### src/rtl/matrix_scan_pkg.sv
// Shared types and sizing for the matrix scan reader.
// Used by matrix_scan_reader (SCAN_CONTINUOUS_EN selects free-running frames there).
package matrix_scan_pkg;

  localparam int COORD_W = 3;
  localparam int CODE_W  = 3;
  localparam int NCOLS   = 8;
  localparam int NROWS   = 8;
  localparam int ROW_W   = NCOLS * CODE_W;
  localparam int CNT_W   = 8;

  typedef logic [COORD_W-1:0] coord_t;
  typedef logic [CODE_W-1:0]  code_t;
  typedef logic [ROW_W-1:0]   row_t;

  localparam coord_t COL_LAST = coord_t'(NCOLS - 1);
  localparam coord_t ROW_LAST = coord_t'(NROWS - 1);

  typedef enum logic [2:0] {
    ST_IDLE,
    ST_DRIVE,
    ST_SAMPLE,
    ST_EMIT,
    ST_DONE
  } scan_state_t;

  // Reload value for the settle counter; a full coordinate costs div+1 cycles
  // (div cycles in DRIVE counting load..0, then one SAMPLE cycle).
  function automatic logic [CNT_W-1:0] settle_load(input int div);
    return CNT_W'(div - 1);
  endfunction

endpackage

### src/rtl/scan_prescaler.sv
// Settle down-counter for the matrix scan reader: load, decrement, zero flag.
module scan_prescaler
  import matrix_scan_pkg::*;
(
  input  logic             clk,
  input  logic             rst_n,
  input  logic             load,
  input  logic [CNT_W-1:0] load_val,
  input  logic             dec,
  output logic             zero
);

  logic [CNT_W-1:0] count;

  // Load has priority; decrement saturates at zero.
  always_ff @(posedge clk) begin
    if (!rst_n) begin
      count <= '0;
    end else if (load) begin
      count <= load_val;
    end else if (dec && (count != '0)) begin
      count <= count - 1'b1;
    end
  end

  assign zero = (count == '0);

endmodule

### src/rtl/matrix_scan_reader.sv
// Matrix scan reader: walks an 8x8 coordinate grid, lets each coordinate settle
// for SCAN_DIV cycles, samples the returned select code and emits one 24-bit
// row per handshake.
// Build option: define SCAN_CONTINUOUS_EN to restart a new frame straight from
// DONE instead of returning to IDLE.
//
// state  | meaning
// IDLE   | waiting for start, busy low
// DRIVE  | coordinate held, settle counter running
// SAMPLE | capture sel_in into slot mdc, advance column
// EMIT   | row_valid high, waiting for row_ready
// DONE   | one-cycle done pulse at end of frame
module matrix_scan_reader
  import matrix_scan_pkg::*;
#(
  parameter int SCAN_DIV = 4
) (
  input  logic               clk,
  input  logic               rst_n,
  input  logic               start,
  output logic [COORD_W-1:0] mdc,
  output logic [COORD_W-1:0] mdl,
  input  logic [CODE_W-1:0]  sel_in,
  output logic [ROW_W-1:0]   row_data,
  output logic [COORD_W-1:0] row_idx,
  output logic               row_valid,
  input  logic               row_ready,
  output logic               busy,
  output logic               done
);

  localparam logic [CNT_W-1:0] SETTLE_LOAD = settle_load(SCAN_DIV);

  scan_state_t state;
  logic        cnt_load;
  logic        cnt_dec;
  logic        cnt_zero;

  scan_prescaler u_prescaler (
    .clk      (clk),
    .rst_n    (rst_n),
    .load     (cnt_load),
    .load_val (SETTLE_LOAD),
    .dec      (cnt_dec),
    .zero     (cnt_zero)
  );

  // Counter is reloaded on every transition into DRIVE, counts down inside it.
  always_comb begin
    cnt_load = 1'b0;
    cnt_dec  = 1'b0;
    unique case (state)
      ST_IDLE:   cnt_load = start;
      ST_DRIVE:  cnt_dec  = !cnt_zero;
      ST_SAMPLE: cnt_load = (mdc != COL_LAST);
      ST_EMIT:   cnt_load = row_ready && (mdl != ROW_LAST);
`ifdef SCAN_CONTINUOUS_EN
      ST_DONE:   cnt_load = 1'b1;
`else
      ST_DONE:   cnt_load = 1'b0;
`endif
      default:   cnt_load = 1'b0;
    endcase
  end

  // Scan sequencer with registered coordinate, row and status outputs.
  always_ff @(posedge clk) begin
    if (!rst_n) begin
      state     <= ST_IDLE;
      mdc       <= '0;
      mdl       <= '0;
      row_data  <= '0;
      row_idx   <= '0;
      row_valid <= 1'b0;
      busy      <= 1'b0;
      done      <= 1'b0;
    end else begin
      done <= 1'b0;
      unique case (state)
        ST_IDLE: begin
          if (start) begin
            state <= ST_DRIVE;
            mdc   <= '0;
            mdl   <= '0;
            busy  <= 1'b1;
          end
        end

        ST_DRIVE: begin
          if (cnt_zero) begin
            state <= ST_SAMPLE;
          end
        end

        ST_SAMPLE: begin
          for (int c = 0; c < NCOLS; c++) begin
            if (mdc == coord_t'(c)) begin
              row_data[c*CODE_W +: CODE_W] <= sel_in;
            end
          end
          if (mdc != COL_LAST) begin
            mdc   <= mdc + 1'b1;
            state <= ST_DRIVE;
          end else begin
            state     <= ST_EMIT;
            row_valid <= 1'b1;
            row_idx   <= mdl;
          end
        end

        ST_EMIT: begin
          if (row_ready) begin
            row_valid <= 1'b0;
            if (mdl != ROW_LAST) begin
              mdl   <= mdl + 1'b1;
              mdc   <= '0;
              state <= ST_DRIVE;
            end else begin
              state <= ST_DONE;
              done  <= 1'b1;
            end
          end
        end

        ST_DONE: begin
`ifdef SCAN_CONTINUOUS_EN
          state <= ST_DRIVE;
          mdc   <= '0;
          mdl   <= '0;
`else
          state <= ST_IDLE;
          busy  <= 1'b0;
`endif
        end

        default: begin
          state     <= ST_IDLE;
          row_valid <= 1'b0;
          busy      <= 1'b0;
        end
      endcase
    end
  end

endmodule

### config.mk
export PLATFORM = asap7
export DESIGN_NAME = matrix_scan_reader
export DESIGN_NICKNAME = d
export VERILOG_FILES = /design/src/rtl/matrix_scan_pkg.sv /design/src/rtl/scan_prescaler.sv /design/src/rtl/matrix_scan_reader.sv
export SDC_FILE = /design/constraint.sdc
export NUM_CORES = 1
export LEC_CHECK = 0
export BUFFER_PORTS_ARGS = -buffer_cell BUFx3_ASAP7_75t_R
export CELL_PAD_IN_SITES_DETAIL_PLACEMENT = 1
export CELL_PAD_IN_SITES_GLOBAL_PLACEMENT = 1
export CORE_MARGIN = 1
export CORE_UTILIZATION = 40
export CORNER = TC
export CTS_BUF_LIST = BUFx8_ASAP7_75t_R
export CTS_CLUSTER_DIAMETER = 20
export DETAILED_ROUTE_END_ITERATION = 10
export PLACE_DENSITY = 0.72
export SYNTH_ARGS = -nofsm -noshare
export SYNTH_HDL_FRONTEND = slang
export SYNTH_SLANG_ARGS = --single-unit
### constraint.sdc
# times in ps, capacitances in fF
create_clock -name clk -period 410 [get_ports clk]
set_input_delay 61.5 -clock clk [delete_from_list [all_inputs] [get_ports clk]]
set_output_delay 61.5 -clock clk [all_outputs]
set_load 1 [all_outputs]
### asap7_excerpts/config.mk
# From asap7/config.mk (excerpt)
# The design's config.mk overrides what is set with ?=.
export DONT_USE_CELLS          = *x1p*_ASAP7* *xp*_ASAP7*
export DONT_USE_CELLS          += SDF* ICG*
export PLACE_DENSITY ?= 0.60
export MIN_ROUTING_LAYER       ?= M2
export MIN_CLK_ROUTING_LAYER   ?= M4
export MAX_ROUTING_LAYER       ?= M7
### asap7_excerpts/tech.lef
# From asap7/lef/asap7_tech_1x_201209.lef (excerpt)
LAYER M1
  TYPE ROUTING ;
  DIRECTION VERTICAL ;
  PITCH 0.036 ;
  WIDTH 0.018 ;
END M1
LAYER M2
  TYPE ROUTING ;
  DIRECTION HORIZONTAL ;
  WIDTH 0.018 ;
  PITCH 0.045 0.036 ;
END M2
LAYER M3
  TYPE ROUTING ;
  DIRECTION VERTICAL ;
  PITCH 0.036 ;
  WIDTH 0.018 ;
END M3
LAYER M4
  TYPE ROUTING ;
  DIRECTION HORIZONTAL ;
  PITCH 0.048 ;
  WIDTH 0.024 ;
END M4
LAYER M5
  TYPE ROUTING ;
  DIRECTION VERTICAL ;
  PITCH 0.048 ;
  WIDTH 0.024 ;
END M5
LAYER M6
  TYPE ROUTING ;
  DIRECTION HORIZONTAL ;
  PITCH 0.064 ;
  WIDTH 0.032 ;
END M6
LAYER M7
  TYPE ROUTING ;
  DIRECTION VERTICAL ;
  PITCH 0.064 ;
  WIDTH 0.032 ;
  TYPE ROUTING ;
  DIRECTION VERTICAL ;
END M7
# From asap7/lef/asap7sc7p5t_28_R_1x_220121a.lef (excerpt)
SITE asap7sc7p5t
  CLASS CORE ;
  SIZE 0.054 BY 0.270 ;
END asap7sc7p5t
### asap7_excerpts/setRC.tcl
# From asap7/setRC.tcl (excerpt)
# kohm/um and fF/um, for estimates until the routed wires are extracted.
set_layer_rc -layer M2 -resistance 4.62311E-02 -capacitance 1.84542E-01
set_layer_rc -layer M3 -resistance 3.63251E-02 -capacitance 1.53955E-01
set_layer_rc -layer M4 -resistance 2.03083E-02 -capacitance 1.89434E-01
set_layer_rc -layer M5 -resistance 1.93005E-02 -capacitance 1.71593E-01
set_layer_rc -layer M6 -resistance 1.18619E-02 -capacitance 1.76146E-01
set_layer_rc -layer M7 -resistance 1.25311E-02 -capacitance 1.47030E-01
set_wire_rc -signal -resistance 3.23151E-02 -capacitance 1.73323E-01
set_wire_rc -clock -resistance 5.13971E-02 -capacitance 1.44549E-01
### asap7_excerpts/cells.lib
/* Excerpt of the cell library that the flow read, with its values unchanged. It holds, for a
   selection of cell families, the type with the most total area after synthesis (run 1). It also
   covers part of the worst setup path after synthesis (run 1). Delay tables are given for some arcs
   of that path, cut to the rows and columns near its slews and loads. Where several tables fit an
   arc's edges, the slowest sets its delay; tables that set no delay on this path are left out. All
   files have the units and conditions of the first. Everything else is left out. */
/* asap7/lib/NLDM/asap7sc7p5t_AO_RVT_TT_nldm_211120.lib.gz */
library (asap7sc7p5t_AO_RVT_TT_nldm_211120) {
  delay_model : table_lookup;
  capacitive_load_unit (1,ff);
  leakage_power_unit : "1pW";
  time_unit : "1ps";
  voltage_unit : "1V";
  nom_temperature : 25;
  nom_voltage : 0.7;
  operating_conditions (PVT_0P7V_25C) {
    process : 1;
    temperature : 25;
    voltage : 0.7;
  }
  lu_table_template (delay_template_7x7_x1) {
    variable_1 : input_net_transition;
    variable_2 : total_output_net_capacitance;
  }
  cell (AOI21x1_ASAP7_75t_R) {
    area : 0.11664;
    pin (Y) {
      direction : output;
      function : "(!A1 * !B) + (!A2 * !B)";
      timing () {
        related_pin : "A2";
        timing_sense : negative_unate;
        timing_type : combinational;
        cell_rise (delay_template_7x7_x1) {
          index_1 ("10, 20");
          index_2 ("0.36, 0.72");
          values ( \
            "10.205, 11.6247", \
            "12.4691, 14.1163" \
          );
        }
      }
    }
    pin (A1) {
      direction : input;
      capacitance : 1.11252;
    }
    pin (A2) {
      direction : input;
      capacitance : 0.963289;
    }
    pin (B) {
      direction : input;
      capacitance : 1.13437;
    }
  }
}
/* asap7/lib/NLDM/asap7sc7p5t_INVBUF_RVT_TT_nldm_220122.lib.gz */
library (asap7sc7p5t_INVBUF_RVT_TT_nldm_211120) {
  lu_table_template (delay_template_7x7_x1) {
    variable_1 : input_net_transition;
    variable_2 : total_output_net_capacitance;
  }
  cell (BUFx6f_ASAP7_75t_R) {
    area : 0.1458;
    pin (Y) {
      direction : output;
      function : "A";
      timing () {
        related_pin : "A";
        timing_sense : positive_unate;
        timing_type : combinational;
        cell_fall (delay_template_7x7_x1) {
          index_1 ("10, 20, 40");
          index_2 ("2.88, 5.76, 11.52");
          values ( \
            "17.6858, 19.9362, 23.7036", \
            "21.2604, 23.4789, 27.2467", \
            "27.2737, 29.6023, 33.501" \
          );
        }
      }
    }
    pin (A) {
      direction : input;
      capacitance : 1.20287;
    }
  }
}
/* asap7/lib/NLDM/asap7sc7p5t_OA_RVT_TT_nldm_211120.lib.gz */
library (asap7sc7p5t_OA_RVT_TT_nldm_211120) {
  lu_table_template (delay_template_7x7_x1) {
    variable_1 : input_net_transition;
    variable_2 : total_output_net_capacitance;
  }
  cell (OA211x2_ASAP7_75t_R) {
    area : 0.11664;
    leakage_power () {
      value : 158.446;
    }
    pin (Y) {
      direction : output;
      function : "(A1 * B * C) + (A2 * B * C)";
    }
    pin (A1) {
      direction : input;
      capacitance : 0.488092;
    }
    pin (A2) {
      direction : input;
      capacitance : 0.516908;
    }
    pin (B) {
      direction : input;
      capacitance : 0.393812;
    }
    pin (C) {
      direction : input;
      capacitance : 0.404454;
    }
  }
  cell (OA33x2_ASAP7_75t_R) {
    area : 0.1458;
    pin (Y) {
      direction : output;
      function : "(A1 * B1) + (A1 * B2) + (A1 * B3) + (A2 * B1) + (A2 * B2) + (A2 * B3) + (A3 * B1) + (A3 * B2) + (A3 * B3)";
      timing () {
        related_pin : "B1";
        timing_sense : positive_unate;
        timing_type : combinational;
        when : "(A1 * !A2 * !A3 * !B2 * !B3)";
        cell_fall (delay_template_7x7_x1) {
          index_1 ("10, 20");
          index_2 ("1.44, 2.88");
          values ( \
            "38.4157, 43.1058", \
            "40.2446, 44.9277" \
          );
        }
      }
    }
    pin (A1) {
      direction : input;
      capacitance : 0.515753;
    }
    pin (A2) {
      direction : input;
      capacitance : 0.48583;
    }
    pin (A3) {
      direction : input;
      capacitance : 0.550441;
    }
    pin (B1) {
      direction : input;
      capacitance : 0.548862;
    }
    pin (B2) {
      direction : input;
      capacitance : 0.529477;
    }
    pin (B3) {
      direction : input;
      capacitance : 0.585068;
    }
  }
}
/* asap7/lib/NLDM/asap7sc7p5t_SEQ_RVT_TT_nldm_220123.lib */
library (asap7sc7p5t_SEQ_RVT_TT_nldm_220123) {
  lu_table_template (delay_template_7x7) {
    variable_1 : input_net_transition;
    variable_2 : total_output_net_capacitance;
  }
  cell (DFFHQNx1_ASAP7_75t_R) {
    area : 0.2916;
    leakage_power () {
      value : 229.737;
    }
    pin (QN) {
      direction : output;
      function : "IQN";
      timing () {
        related_pin : "CLK";
        timing_sense : non_unate;
        timing_type : rising_edge;
        cell_fall (delay_template_7x7) {
          index_1 ("5, 10");
          index_2 ("0.72, 1.44");
          values ( \
            "45.3965, 50.6291", \
            "47.1353, 52.3665" \
          );
        }
      }
    }
    pin (CLK) {
      direction : input;
      capacitance : 0.474736;
    }
    pin (D) {
      direction : input;
      capacitance : 0.558822;
    }
    ff (IQN,IQNN) {
      clocked_on : "CLK";
      next_state : "!D";
    }
  }
}
/* asap7/lib/NLDM/asap7sc7p5t_SIMPLE_RVT_TT_nldm_211120.lib.gz */
library (asap7sc7p5t_SIMPLE_RVT_TT_nldm_211120) {
  lu_table_template (delay_template_7x7_x1) {
    variable_1 : input_net_transition;
    variable_2 : total_output_net_capacitance;
  }
  cell (NAND2x1_ASAP7_75t_R) {
    area : 0.08748;
    leakage_power () {
      value : 91.2355;
    }
    pin (Y) {
      direction : output;
      function : "(!A) + (!B)";
    }
    pin (A) {
      direction : input;
      capacitance : 0.990183;
    }
    pin (B) {
      direction : input;
      capacitance : 0.990331;
    }
  }
  cell (OR2x6_ASAP7_75t_R) {
    area : 0.17496;
    pin (Y) {
      direction : output;
      function : "(A) + (B)";
      timing () {
        related_pin : "A";
        timing_sense : positive_unate;
        timing_type : combinational;
        cell_fall (delay_template_7x7_x1) {
          index_1 ("10, 20");
          index_2 ("2.88, 5.76");
          values ( \
            "26.7125, 29.6136", \
            "29.6756, 32.5145" \
          );
        }
      }
    }
    pin (A) {
      direction : input;
      capacitance : 1.01676;
    }
    pin (B) {
      direction : input;
      capacitance : 1.00292;
    }
  }
  cell (OR5x1_ASAP7_75t_R) {
    area : 0.11664;
    pin (Y) {
      direction : output;
      function : "(A) + (B) + (C) + (D) + (E)";
      timing () {
        related_pin : "E";
        timing_sense : positive_unate;
        timing_type : combinational;
        cell_fall (delay_template_7x7_x1) {
          index_1 ("10, 20");
          index_2 ("0.72, 1.44");
          values ( \
            "46.5301, 51.051", \
            "48.4148, 52.9409" \
          );
        }
      }
    }
    pin (A) {
      direction : input;
      capacitance : 0.516661;
    }
    pin (B) {
      direction : input;
      capacitance : 0.469667;
    }
    pin (C) {
      direction : input;
      capacitance : 0.468006;
    }
    pin (D) {
      direction : input;
      capacitance : 0.468636;
    }
    pin (E) {
      direction : input;
      capacitance : 0.505944;
    }
  }
}
# --- After elaboration in Yosys (flattened, before gate mapping) ---
# Index checks and enable logic that the tools add are counted.
totals:
  regBits: 47
  in_bits: 7
  output_inout_bits: 36
  wordCells: 95
op_classes:
  add_sub_neg: 3
  eq_ne: 19
  n_mux: 24
  n_bitwise: 4
  reduce_logical: 28
ops:
  columns: ["op", "n"]
  rows:
  - ["2-to-1 mux 3 bit", 10]
  - ["AND reduction 2 bit", 10]
  - ["== test 3 bit, second input constant", 5]
  - ["== test 3 x 2 -> 1 bit, second input constant", 4]
  - ["!= test 2 bit, second input constant", 6]
  - ["one-hot mux 3 bit (4 select lines)", 1]
  - ["one-hot mux 3 bit (3 select lines)", 1]
  - ["AND reduction 3 bit", 3]
  - ["zero test 8 bit", 1]
  - ["nonzero test 8 bit", 1]
  - ["subtractor 8 x 1 -> 8 bit, second input constant", 1]
  - ["adder 3 x 1 -> 3 bit, second input constant", 2]
  - ["== test 3 x 1 -> 1 bit, second input constant", 2]
  - ["zero test 3 bit", 2]
  - ["2-to-1 mux 2 bit", 3]
  - ["!= test 3 bit, second input constant", 2]
  - ["one-hot mux 1 bit (3 select lines)", 2]
  - ["one-hot mux 3 bit (2 select lines)", 1]
  - ["OR reduction 3 bit", 2]
  - ["2-to-1 mux 1 bit", 5]
  - ["AND reduction 5 bit", 1]
  - ["NOT 1 bit", 4]
  - ["AND reduction 4 bit", 1]
  - ["nonzero test 2 bit", 2]
  - ["5 further kinds", 6]

# --- Depth between registers and ports, before layout ---
# Gate-level depths: netlist (run 1).
depth:
  depth_word: 6
  mapped_depth: 7
  depth_no_buf: 4

# --- Hierarchy ---
# A second synthesis (run 1) with hierarchy kept.
hier_totals:
  hier_cells: 281
  hier_area_um2: 34.700
by_module_without_submodules:
  columns: ["mod", "instances", "cells_per_inst", "area_per_inst_um2", "seq_area_each_um2"]
  rows:
  - ["matrix_scan_reader", 1, 214, 26.025, 11.372]
  - ["scan_prescaler", 1, 67, 8.675, 2.333]

# --- Worst setup path before layout (run 1) ---
# OpenSTA, ideal clock, no wires.
synth_path:
  kind: "reg2reg"
  start: "reg state[0]"
  end: "reg mdl[1]"
  setup_time_ps: 21.4
  t_arrival_ps: 221.1
  t_required_ps: 388.6
  setup_slack_ps: 167.6
  stages_incl_launch_ff: 7
  path_buffers: 2
  period_less_slack_ps: 242.4
  cell_sequence: "DFFHQNx1 BUFx6f OR2x6 OA33x2 BUFx6f OR5x1 AOI21x1"
synth_between:
  elab_chain_len: 3
  word_cells_on_any_way: 8
  classes_between: "eq/ne (4); mux (1); reduce/logical (3)"
synth_rtl:
  columns: ["item", "line", "source"]
  rows:
  - ["from (decl)", "matrix_scan_reader.sv:34", "scan_state_t state;"]
  - ["from (signal assigned)", "matrix_scan_reader.sv:69", "state <= ST_IDLE;"]
  - ["from (signal assigned)", "matrix_scan_reader.sv:82", "state <= ST_DRIVE;"]
  - ["from (signal assigned)", "matrix_scan_reader.sv:91", "state <= ST_SAMPLE;"]
  - ["== test 3 x 2 -> 1 bit or zero test 3 bit (tied branches)", "matrix_scan_reader.sv:79", "unique case (state)"]
  - ["!= test 2 bit (no source line) or nonzero test 2 bit (tied branches)", null, null]
  - ["AND reduction 4 bit (no source line)", null, null]
  - ["to (signal assigned)", "matrix_scan_reader.sv:115", "mdl <= mdl + 1'b1;"]
  - ["to (decl)", "matrix_scan_reader.sv:22", "output logic [COORD_W-1:0] mdl,"]
# Parallel ways exist; a longest one is shown, timed or not.
# A chain may end at the register's enable or synchronous reset.

# --- Worst setup path after layout (run 1) ---
layout_path:
  start: "reg state[2]"
  end: "reg u_prescaler.count[7]"
layout_between:
  elab_chain_len: 3
  word_cells_on_any_way: 8
  classes_between: "eq/ne (3); mux (2); reduce/logical (3)"
layout_rtl:
  columns: ["item", "line", "source"]
  rows:
  - ["== test 3 x 2 -> 1 bit (tied with other cells)", "matrix_scan_reader.sv:52", "unique case (state)"]
  - ["one-hot mux 1 bit (3 select lines) or 2-to-1 mux 1 bit (tied branches)", "matrix_scan_reader.sv:52", null]
  - ["OR reduction 2 bit (no source line) or logical AND 1 bit (tied branches)", null, null]
  - ["to (signal assigned)", "scan_prescaler.sv:20", "count <= load_val;"]
  - ["to (signal assigned)", "scan_prescaler.sv:22", "count <= count - 1'b1;"]
  - ["to (decl)", "scan_prescaler.sv:13", "logic [CNT_W-1:0] count;"]
# Parallel ways exist; a longest one is shown, timed or not.

# --- Cells and area after synthesis (run 1), for the excerpt's cell types ---
synth_cell_usage:
  columns: ["cell_type", "n", "area_um2"]
  rows:
  - ["DFFHQNx1", 47, 13.705]
  - ["OA211x2", 30, 3.499]
  - ["NAND2x1", 30, 2.624]
  - ["AOI21x1", 7, 0.816]
  - ["OR5x1", 6, 0.700]
  - ["BUFx6f", 4, 0.583]
  - ["OR2x6", 1, 0.175]
  - ["OA33x2", 1, 0.146]
  - ["types not in the excerpt (23)", 132, 10.556]
  - ["total", 258, 32.805]

# --- Slew, load and delay along the worst setup path after synthesis (run 1) ---
# OpenSTA, ideal clock, no wires.
synth_launch:
  kind: "reg2reg"
  launch_clock_arrival_ps: 0.0
synth_arcs:
  columns: ["cell_type", "pins", "edge_in_out", "input_slew_ps", "fanout", "load_fF", "cell_delay_ps"]
  rows:
  - ["DFFHQNx1", "CLK to QN", "rise to fall", 0.0, 1, 1.20, 47.2]
  - ["BUFx6f", "A to Y", "fall to fall", 22.9, 8, 6.86, 25.1]
  - ["OR2x6", "A to Y", "fall to fall", 12.7, 6, 3.71, 28.4]
  - ["OA33x2", "B1 to Y", "fall to fall", 12.3, 1, 1.20, 38.1]
  - ["BUFx6f", "A to Y", "fall to fall", 16.1, 7, 4.81, 21.4]
  - ["OR5x1", "E to Y", "fall to fall", 10.2, 1, 0.96, 48.1]
  - ["AOI21x1", "A2 to Y", "fall to rise", 18.1, 1, 0.56, 12.9]
synth_capture:
  t_arrival_ps: 221.1
  t_required_ps: 388.6
  setup_slack_ps: 167.6

==> metrics.cfg, run 1 <==
[clock_network]
cts_tree = done
cts_inserted_buffers = 5
cts.hold.buffers_added = 0
cts_root_buf = BUFx8
post-cts-setup-buffer-count = 0
insertion_delay_ps = 49
clk_pin_slew_ps = 19
postCtsResizedCells = 0
clock_sink_count = 47
ctsHtreeMaxLevel = 2
clockBufferDepth = 2

[timing]
setup_tns_ps = 0
worst_slack_ps = 127
slew_headroom_pct = 66.5
slew_viol_final = 0
holdWs_ps = 49.7
hold_viol = 0
fin_crit_sh_pct = 69.0
rsz0062_at_grt = false
setup_viol = 0
max_freq_ghz = 3.53
finClkSkew_ps = 2.65
worst_slew_pin_slew_ps = 107
fin_crit_ps = 283

[outcome]
status = finished clean

[synth]
synth_compound_area_share_pct = 20.0
synth_area_um2 = 32.8
syn_inst = 258
syn_avg_cell_area_um2 = 0.127
synthArstFlopShare_pct = 0
synthSimpleGateAreaFrac_pct = 26.4
synth_comb_area_leader = simple AND/OR/NAND/NOR gates
yosysMostFrequentCell = DFFHQNx1
ys_ff_latch = 47
synthAdderAreaFrac_pct = 0
synth_xor_xnor_area_share_pct = 0
yosysTopAreaCell = DFFHQNx1
synth_flop_cell = DFFHQNx1
yosysWarnings = 1
synth_top_area_share_pct = 41.8
ys_seq_area_share_pct = 41.8
synth_cell_types = 31
synth_common_cells = 47 x DFFHQNx1, 44 x INVx1, 30 x NAND2x1, 30 x OA211x2, 12 x BUFx2
yosys-top-cells-area = DFFHQNx1 42%, OA211x2 11%, NAND2x1 8.0%
synth_nets = 265

[grt]
grt_first_pass_wirelength_um = 1020
grt_overflow = 0
grt_pass1_vias = 2178
gr-usage-all-layers_pct = 6.40
grt_start_max_net_pins = 41

[place]
post-dp-hpwl_um = 447
place.gp.congestion = 0.502
preCtsSetupSlack_ps = 125
io_buffers = 42
dp.cells = 347

[layout]
final_cells = 355
antenna_cells = 0
drive_gt1_share_pct = 37.0
fin_nets = 295
area_growth_pct = 15.2

[job]
cap_violations = 0

[setup_path]
cp.arrival_ps = 321
timing.rr.start = state[2]
path_max_fanout = 13
cp-startpoint = state[2]
crit_type = flop to flop
startpoint_type = flop
critPathRequiredTime_ps = 448
setup.worst_path.end_class = flop

[routing]
drt-total-wl_um = 619
drt_iter0_drc = 99
drt-pass1-iter-count = 2
via_per_inst = 6.33
wire_per_inst_um = 1.74
drcViolationCount = 0
ant_nets = 0
via_count = 2247

[power_and_ir_drop]
ir_drop_v = 0.00180
powerDensity_nw_per_um2 = 7220
p_leak_nw = 37.8

[worst_hold_path]
min_from = sel_in[2]
hold_path.class = input pin to flop

[die]
num_rows = 33
die_w_um = 11.1
die_area_um2 = 122
die_height_um = 11.1
io_pins = 43
placeableCoreArea_um2 = 80.4
initial_core_util_pct = 40.8

==> placed cells by master (no fill, tap or decap), types with 6 or more instances in the layout <==
cell / n
DFFHQNx1: 47
INVx1: 44
BUFx3: 43
NAND2x1: 30
OA211x2: 30
AND3x1: 11
OR3x1: 7
NOR2x1: 7
AOI21x1: 7
AND2x2: 7
AND4x1: 7
OR5x1: 6
AO21x1: 6
==> path summary, 6_finish.rpt <==
path | end | slack, ps | cells past startpoint
worst max-delay path | u_prescaler.count[7] | 127 | 4
worst min-delay path | row_data[5] | 50 | 2
worst max register to register | u_prescaler.count[7] | 127 | 4
worst min register to register | mdl[2] | 70 | 1
==> power by group <==
part,leakage [nW],total [W],internal (W),switching [W]
clock,1.45,0.0000927,0.0000447,0.0000480
sequential,10.3,0.000145,0.000141,0.00000462
combinational,26.0,0.0000349,0.0000153,0.0000196
total,37.8,0.000273,0.000201,0.0000722
==> sequential cells by signal (all words and copies together), names as in the netlist <==
signal / cells
mdl: 3
row_idx: 3
state: 3
busy: 1
u_prescaler.count: 8
done: 1
mdc: 3
row_data: 24
row_valid: 1
==> logic make-up (layout without fill, tap and decap cells) <==
logic type,count (synthesis),after routing
buf+inv,66,97
flops,47,47
compound gates,55,55
simple gates,90,90
==> per-stage QoR <==
stage,util (%),power [W],area (um2)
final,47.0,0.000273,37.8
after global routing,47.0,0.000280,37.8
after CTS,47.0,0.000274,37.8
after detailed placement,45.7,0.000185,36.7
after global placement,45.7,0.000185,36.7
after floorplan,-,0.000182,32.8
==> cell type report <==
| type | count | area [um2] |
|---|---|---|
| Clock buffer | 5 | 0.875 |
| Inverter | 46 | 2.04 |
| Fill cell | 560 | 42.6 |
| Timing Repair Buffer | 43 | 3.76 |
| Multi-Input combinational cell | 145 | 15.3 |
| Tap cell | 66 | 1.92 |
| Clock inverter | 3 | 0.233 |
| Sequential cell | 47 | 13.7 |
==> per-layer routing <==
metal / wire [um] / vias up / GRT usage (%)
M1: - / 929 / -
M2: 275 / 1204 / 14.8
M3: 284 / 91 / 12.2
M4: 41 / 23 / 2.30
M5: 18 / 0 / 2.01
M6: 0 / 0 / 0
M7: 0 / - / 0
==> worst max-delay path, stage by stage, from the launching register on <==
cell,delay [ps]
DFFHQNx1,92
NAND2x2,49
OR3x1,40
AND4x1,53
OA211x2,34
Note: power is estimated with default switching activity, not from simulation.
==> inputs of run 2 (changes only) <==
ABC_AREA = 1   (was not set)
PLACE_DENSITY = 0.74   (was 0.72)
clock period = 260 ps   (was 410 ps; I/O delays follow)
==> run 2 against run 1 <==
Register-to-register slack worse by 110 ps. Clock skew up 0.64 ps. Clock-buffer cell count unchanged. Largest power group unchanged. Final area up 18%. Die area up 12%. Setup slack worse by 110 ps. Critical endpoint is now u_prescaler.count[1]. Cell count up 18%. Non-clock buffer count up 13. Sequential share of layout area down 5.5 points. Largest cell class unchanged.
==> metrics.cfg, run 2 <==
[synth]
synth_nets = 303  ; was 265
synth_flop_cell = DFFHQNx1  ; unchanged
synth_compound_area_share_pct = 26.5  ; was 20.0%
yosys-top-cells-area = DFFHQNx1 37%, OA21x2 14%, AOI21x1 7.2%  ; was DFFHQNx1 42%, OA211x2 11%, NAND2x1 8.0%
synth_top_area_share_pct = 36.6  ; was 41.8%
synthSimpleGateAreaFrac_pct = 25.6  ; was 26.4%
synth_cell_types = 28  ; was 31
ys_ff_latch = 47  ; unchanged
synth_xor_xnor_area_share_pct = 0.856  ; was 0%
yosysMostFrequentCell = INVx1  ; was DFFHQNx1
ys_seq_area_share_pct = 36.6  ; was 41.8%
yosysWarnings = 1  ; unchanged
synth_common_cells = 51 x INVx1, 50 x OA21x2, 47 x DFFHQNx1  ; was 47 x DFFHQNx1, 44 x INVx1, 30 x NAND2x1, 30 x OA211x2, 12 x BUFx2
synthAdderAreaFrac_pct = 0  ; unchanged
syn_inst = 296  ; was 258
synth_area_um2 = 37.5  ; was 32.8 um2
synthArstFlopShare_pct = 0  ; unchanged
synth_comb_area_leader = compound AO/OA/AOI/OAI gates  ; was simple AND/OR/NAND/NOR gates
syn_avg_cell_area_um2 = 0.127  ; about the same
yosysTopAreaCell = DFFHQNx1  ; unchanged

[timing]
rsz0062_at_grt = false  ; unchanged
fin_crit_sh_pct = 95.2  ; was 69.0%
setup_tns_ps = 0  ; unchanged
slew_viol_final = 0  ; unchanged
setup_viol = 0  ; unchanged
hold_viol = 0  ; unchanged
finClkSkew_ps = 3.29  ; was 2.65 ps
slew_headroom_pct = 52.7  ; was 66.5%
max_freq_ghz = 4.04  ; was 3.53 GHz
worst_slew_pin_slew_ps = 152  ; was 107 ps
fin_crit_ps = 247  ; was 283 ps

[clock_network]
cts.hold.buffers_added = 0  ; unchanged
clock_sink_count = 47  ; unchanged
insertion_delay_ps = 50  ; was 49 ps
clk_pin_slew_ps = 20  ; was 19 ps
postCtsResizedCells = 0  ; unchanged
clockBufferDepth = 2  ; unchanged
post-cts-setup-buffer-count = 0  ; unchanged
cts_root_buf = BUFx8  ; unchanged
cts_inserted_buffers = 5  ; unchanged
ctsHtreeMaxLevel = 2  ; unchanged
cts_tree = done  ; unchanged

[layout]
largest_reg_flops = 24  ; unchanged
fill_cells = 612  ; was 560
antenna_cells = 0  ; unchanged
fin_util_pct = 49.0  ; was 47.0%
mostFrequentLayoutCell = BUFx3  ; was DFFHQNx1
drive_gt1_share_pct = 39.5  ; was 37.0%
final_cell_mix = 55 x BUFx3, 51 x INVx1, 50 x OA21x2  ; was 47 x DFFHQNx1, 44 x INVx1, 43 x BUFx3
area_growth_pct = 18.7  ; was 15.2%
fin_nets = 355  ; was 295
largestRegisters = row_data (24), u_prescaler.count (8)  ; unchanged
top_register = row_data  ; unchanged

[place]
place.gp.congestion = 0.515  ; was 0.502
io_buffers = 42  ; unchanged
post-dp-hpwl_um = 555  ; was 447 um

[die]
num_rows = 35  ; was 33
placeableCoreArea_um2 = 90.8  ; was 80.4 um2
initial_core_util_pct = 41.3  ; was 40.8%
io_pins = 43  ; unchanged
die_w_um = 11.7  ; was 11.1 um
die_height_um = 11.7  ; was 11.1 um
die_area_um2 = 136  ; was 122 um2

[setup_path]
startpoint_type = flop  ; unchanged
cp.arrival_ps = 285  ; was 321 ps
path_max_fanout = 3  ; was 13
timing.rr.start = state[2]  ; unchanged
cp-startpoint = state[2]  ; unchanged
setup.worst_path.end_class = flop  ; unchanged
critPathRequiredTime_ps = 298  ; was 448 ps
crit_type = flop to flop  ; unchanged

[routing]
via_per_inst = 6.06  ; was 6.33
wl_m4_um = 46  ; was 41 um
drcViolationCount = 0  ; unchanged
ant_nets = 0  ; unchanged
via_count = 2538  ; was 2247
wire_per_inst_um = 1.71  ; was 1.74 um
drt-total-wl_um = 717  ; was 619 um
wl_m3_um = 332  ; was 284 um
drt_iter0_drc = 33  ; was 99
drt-pass1-iter-count = 3  ; was 2
route.layer.m2.wl_um = 312  ; was 275 um

[power_and_ir_drop]
power_frac_seq_pct = 47.3  ; was 53.2%
p_int_w = 0.000333  ; was 0.000201 W
p_comb_share_pct = 21.1  ; was 12.8%
powerDensity_nw_per_um2 = 10900  ; was 7220 nW/um2
report.power.total_w = 0.000486  ; was 0.000273 W
swShare_pct = 31.5  ; was 26.5%
ir_drop_v = 0.00383  ; was 0.00180 V
p_leak_nw = 45.9  ; was 37.8 nW
clockPowerShare_pct = 31.6  ; was 34.0%
power_switching_w = 0.000153  ; was 0.0000722 W

[grt]
gr-usage-all-layers_pct = 6.73  ; was 6.40%
grt_start_max_net_pins = 27  ; was 41
grt_overflow = 0  ; unchanged
grt_pass1_vias = 2609  ; was 2178
grt_first_pass_wirelength_um = 1200  ; was 1020 um

[worst_hold_path]
hold_path.class = input pin to flop  ; unchanged
min_from = row_ready  ; was sel_in[2]

[job]
cap_violations = 0  ; unchanged

[outcome]
status = finished clean  ; unchanged

[run 2: logic make-up (layout without fill, tap and decap cells)]
family | Yosys count | after routing
buf+inv | 69 | 122
flops | 47 | 47
compound gates | 92 | 92
xor+xnor | 2 | 2
simple gates | 86 | 86
[run 2: area by class of cell]
cell class,instances,area [um2],area share [%]
multi-input combinational,180,19.8,44.6
sequential,47,13.7,30.8
timing repair buffer,56,4.96,11.1
inverter,58,2.78,6.26
tap,70,2.04,4.59
clock buffer,5,0.875,1.97
clock inverter,3,0.292,0.655
[run 2: final timing paths]
kind,slack (ps),to,cells past startpoint
worst min register to register,64,row_valid,3
worst min-delay path,16,done,2
worst max register to register,13,u_prescaler.count[1],6
worst max-delay path,13,u_prescaler.count[1],6
[run 2: critical path, stage by stage, from the launching register on]
cell and delay (ps):
DFFHQNx1 77, BUFx3 31, AND4x2 43, NOR2x2 22
NAND2x1 27, NOR2x1 20, AOI21x1 14
[run 2: stage by stage]
step                cell area [um2]  setup WS, ps  hold WS [ps]  instances
floorplan                      37.5          13.4          48.6        296
detailed placement             43.3          9.02          64.7        411
global placement               43.3          14.0          63.8        411
finish                         44.5          12.6          16.1        419
global route                   44.5         0.728          15.4        419
CTS                            44.5          13.2          16.4        419
[run 2: per-layer routing]
layer  global-route usage, %  share of wire (%)  up-vias
M4                      2.45                6.4       26
M2                      15.5                 44     1373
M6                         0                  0        0
M7                         0                  0        -
M5                      2.05                3.3        0
M3                      12.9                 46       76
M1                         -                  -     1063
[run 2: power groups by stage]
stage | Combinational, W | Sequential, W | Clock (W)
after floorplan | 0.0000862 | 0.000238 | 0
after global placement | 0.000102 | 0.000238 | 0
after detailed placement | 0.000103 | 0.000238 | 0
after CTS | 0.000104 | 0.000230 | 0.000156
after global routing | 0.000109 | 0.000230 | 0.000162
final | 0.000102 | 0.000230 | 0.000154
==> inputs of run 3 (changes only) <==
ABC_AREA = not set   (was 1)
==> run 3 against run 2 <==
Clock skew decreased by 0.88 ps. Core utilization fell by 0.30 points. Critical path type unchanged. First-iteration DRC count is 76% higher. Setup slack got worse by 6.2 ps. Non-clock buffer count rose by 2. Hold slack better by 10 ps. Via count down 6.4%.
==> metrics.cfg, run 3 (same netlist as run 1, synthesis figures left out) <==
[outcome]
status = finished clean  ; unchanged

[job]
cap_violations = 0  ; unchanged

[layout]
area_growth_pct = 19.2  ; was 18.7%
seq_area_um2 = 13.7  ; unchanged
largestRegisters = row_data (24), u_prescaler.count (8)  ; unchanged
drive_gt1_share_pct = 39.8  ; was 39.5%
fin_nets = 310  ; was 355
mostFrequentLayoutCell = BUFx3  ; unchanged
design_area_um2 = 39.1  ; was 44.5 um2
final_cell_mix = 57 x BUFx3, 47 x DFFHQNx1, 45 x INVx1  ; was 55 x BUFx3, 51 x INVx1, 50 x OA21x2
multi_input_area_um2 = 15.3  ; was 19.8 um2
largest_reg_flops = 24  ; unchanged
top_register = row_data  ; unchanged
fill_cells = 586  ; was 612
antenna_cells = 0  ; unchanged

[clock_network]
clock_sink_count = 47  ; unchanged
cts_root_buf = BUFx8  ; unchanged
clk_pin_slew_ps = 18  ; was 20 ps
cts_tree = done  ; unchanged
cts.hold.buffers_added = 0  ; unchanged
post-cts-setup-buffer-count = 0  ; unchanged
insertion_delay_ps = 49  ; was 50 ps
clockBufferDepth = 2  ; unchanged
ctsHtreeMaxLevel = 2  ; unchanged
cts_inserted_buffers = 5  ; unchanged
postCtsResizedCells = 0  ; unchanged

[die]
num_rows = 33  ; was 35
die_height_um = 11.1  ; was 11.7 um
initial_core_util_pct = 40.8  ; was 41.3%
die_area_um2 = 122  ; was 136 um2
io_pins = 43  ; unchanged
die_w_um = 11.1  ; was 11.7 um
placeableCoreArea_um2 = 80.4  ; was 90.8 um2

[grt]
grt_first_pass_wirelength_um = 1050  ; was 1200 um
grt_start_max_net_pins = 22  ; was 27
grt_pass1_vias = 2310  ; was 2609
grt_overflow = 0  ; unchanged
gr-usage-all-layers_pct = 6.50  ; was 6.73%

[setup_path]
cp-startpoint = state[2]  ; unchanged
crit_type = flop to flop  ; unchanged
cp.arrival_ps = 298  ; was 285 ps
critPathRequiredTime_ps = 304  ; was 298 ps
setup.worst_path.end_class = flop  ; unchanged
r2r_end = mdc[1]  ; was u_prescaler.count[1]
reg2reg_slack_ps = 6  ; was 13 ps
ff2ff_path_depth = 6  ; unchanged
startpoint_type = flop  ; unchanged
path_max_fanout = 5  ; was 3
timing.rr.start = state[2]  ; unchanged

[routing]
drt-total-wl_um = 642  ; was 717 um
via_count = 2376  ; was 2538
wire_per_inst_um = 1.74  ; was 1.71 um
drcViolationCount = 0  ; unchanged
via_per_inst = 6.42  ; was 6.06
ant_nets = 0  ; unchanged
drt_iter0_drc = 58  ; was 33
drt-pass1-iter-count = 2  ; was 3

[place]
io_buffers = 42  ; unchanged
place_area_um2 = 38.1  ; was 43.3 um2
place.gp.congestion = 0.508  ; was 0.515
post-dp-hpwl_um = 482  ; was 555 um

[power_and_ir_drop]
p_leak_nw = 40.5  ; was 45.9 nW
clockPowerShare_pct = 32.9  ; was 31.6%
p_comb_share_pct = 14.7  ; was 21.1%
power_frac_seq_pct = 52.3  ; was 47.3%
p_int_w = 0.000320  ; was 0.000333 W
ir_drop_v = 0.00290  ; was 0.00383 V
power_switching_w = 0.000114  ; was 0.000153 W
swShare_pct = 26.2  ; was 31.5%
powerDensity_nw_per_um2 = 11100  ; was 10900 nW/um2

[worst_hold_path]
holdPathEnd = done  ; unchanged
worstHoldPathCells = 2  ; unchanged
hold_path.class = input pin to flop  ; unchanged
min_from = rst_n  ; was row_ready

[timing]
max_freq_ghz = 3.94  ; was 4.04 GHz
setup_viol = 0  ; unchanged
slew_viol_final = 0  ; unchanged
worst_slew_pin_slew_ps = 69.7  ; was 152 ps
slew_headroom_pct = 78.2  ; was 52.7%
setup_tns_ps = 0  ; unchanged
hold_viol = 0  ; unchanged
rsz0062_at_grt = false  ; unchanged
fin_crit_ps = 254  ; was 247 ps
fin_crit_sh_pct = 97.6  ; was 95.2%
finClkSkew_ps = 2.41  ; was 3.29 ps

==> run 3: cell types whose count changed in the layout (fill, tap and decap cells not counted), sizes merged, moves of 12 or more <==
cell	before	now
NOR2	19	7
AOI21	23	7
OA211	0	30
OA21	50	5
NAND2	19	31
AND3	25	11
INV	61	49
==> run 3: layout make-up <==
cell class	instances	area share, %
clock inverter	3	0.485
multi-input combinational	145	39.0
timing repair buffer	58	13.1
tap	66	4.92
sequential	47	35.0
inverter	46	5.22
clock buffer	5	2.24
==> run 3: critical path, cell delays in order (launching register included) <==
cell,delay [ps]
DFFHQNx1,77
BUFx6f,29
NAND2x1,16
OA33x2,49
BUFx3,26
AO21x1,19
AO32x1,30
==> run 3: worst max-delay path by stage <==
stage          endpoint  cells past startpoint  slack, ps
2_1_floorplan    mdl[1]                      6         18
3_3_place_gp     mdl[1]                      5          9
4_1_cts          mdc[1]                      6          9
6_report         mdc[1]                      6          6
3_5_place_dp     mdl[1]                      5          8
5_1_grt          mdc[1]                      6          2
==> run 3: metrics by stage <==
stage / worst slack [ps] / utilization [%] / hold slack [ps] / instances / total power (W)
2_1_floorplan: 17.6 / - / 58.4 / 258 / 0.000286
3_3_place_gp: 9.48 / 47.4 / 74.7 / 362 / 0.000298
3_5_place_dp: 8.21 / 47.4 / 75.5 / 362 / 0.000299
4_1_cts: 8.99 / 48.7 / 26.6 / 370 / 0.000436
5_1_grt: 2.20 / 48.7 / 27.0 / 370 / 0.000444
6_report: 6.36 / 48.7 / 26.1 / 370 / 0.000434
==> run 3: power by group through the flow <==
stage	Combinational (W)	Clock (W)	Sequential [W]
floorplan	0.0000530	0	0.000233
global placement	0.0000631	0	0.000235
detailed placement	0.0000635	0	0.000235
CTS	0.0000639	0.000145	0.000227
global route	0.0000667	0.000150	0.000227
finish	0.0000639	0.000143	0.000227
==> run 3: routing by layer <==
layer	wire length (um)	track usage, %
M2	272	14.1
M6	0	0
M7	0	0
M5	18	1.84
M4	30	1.71
M3	321	13.8
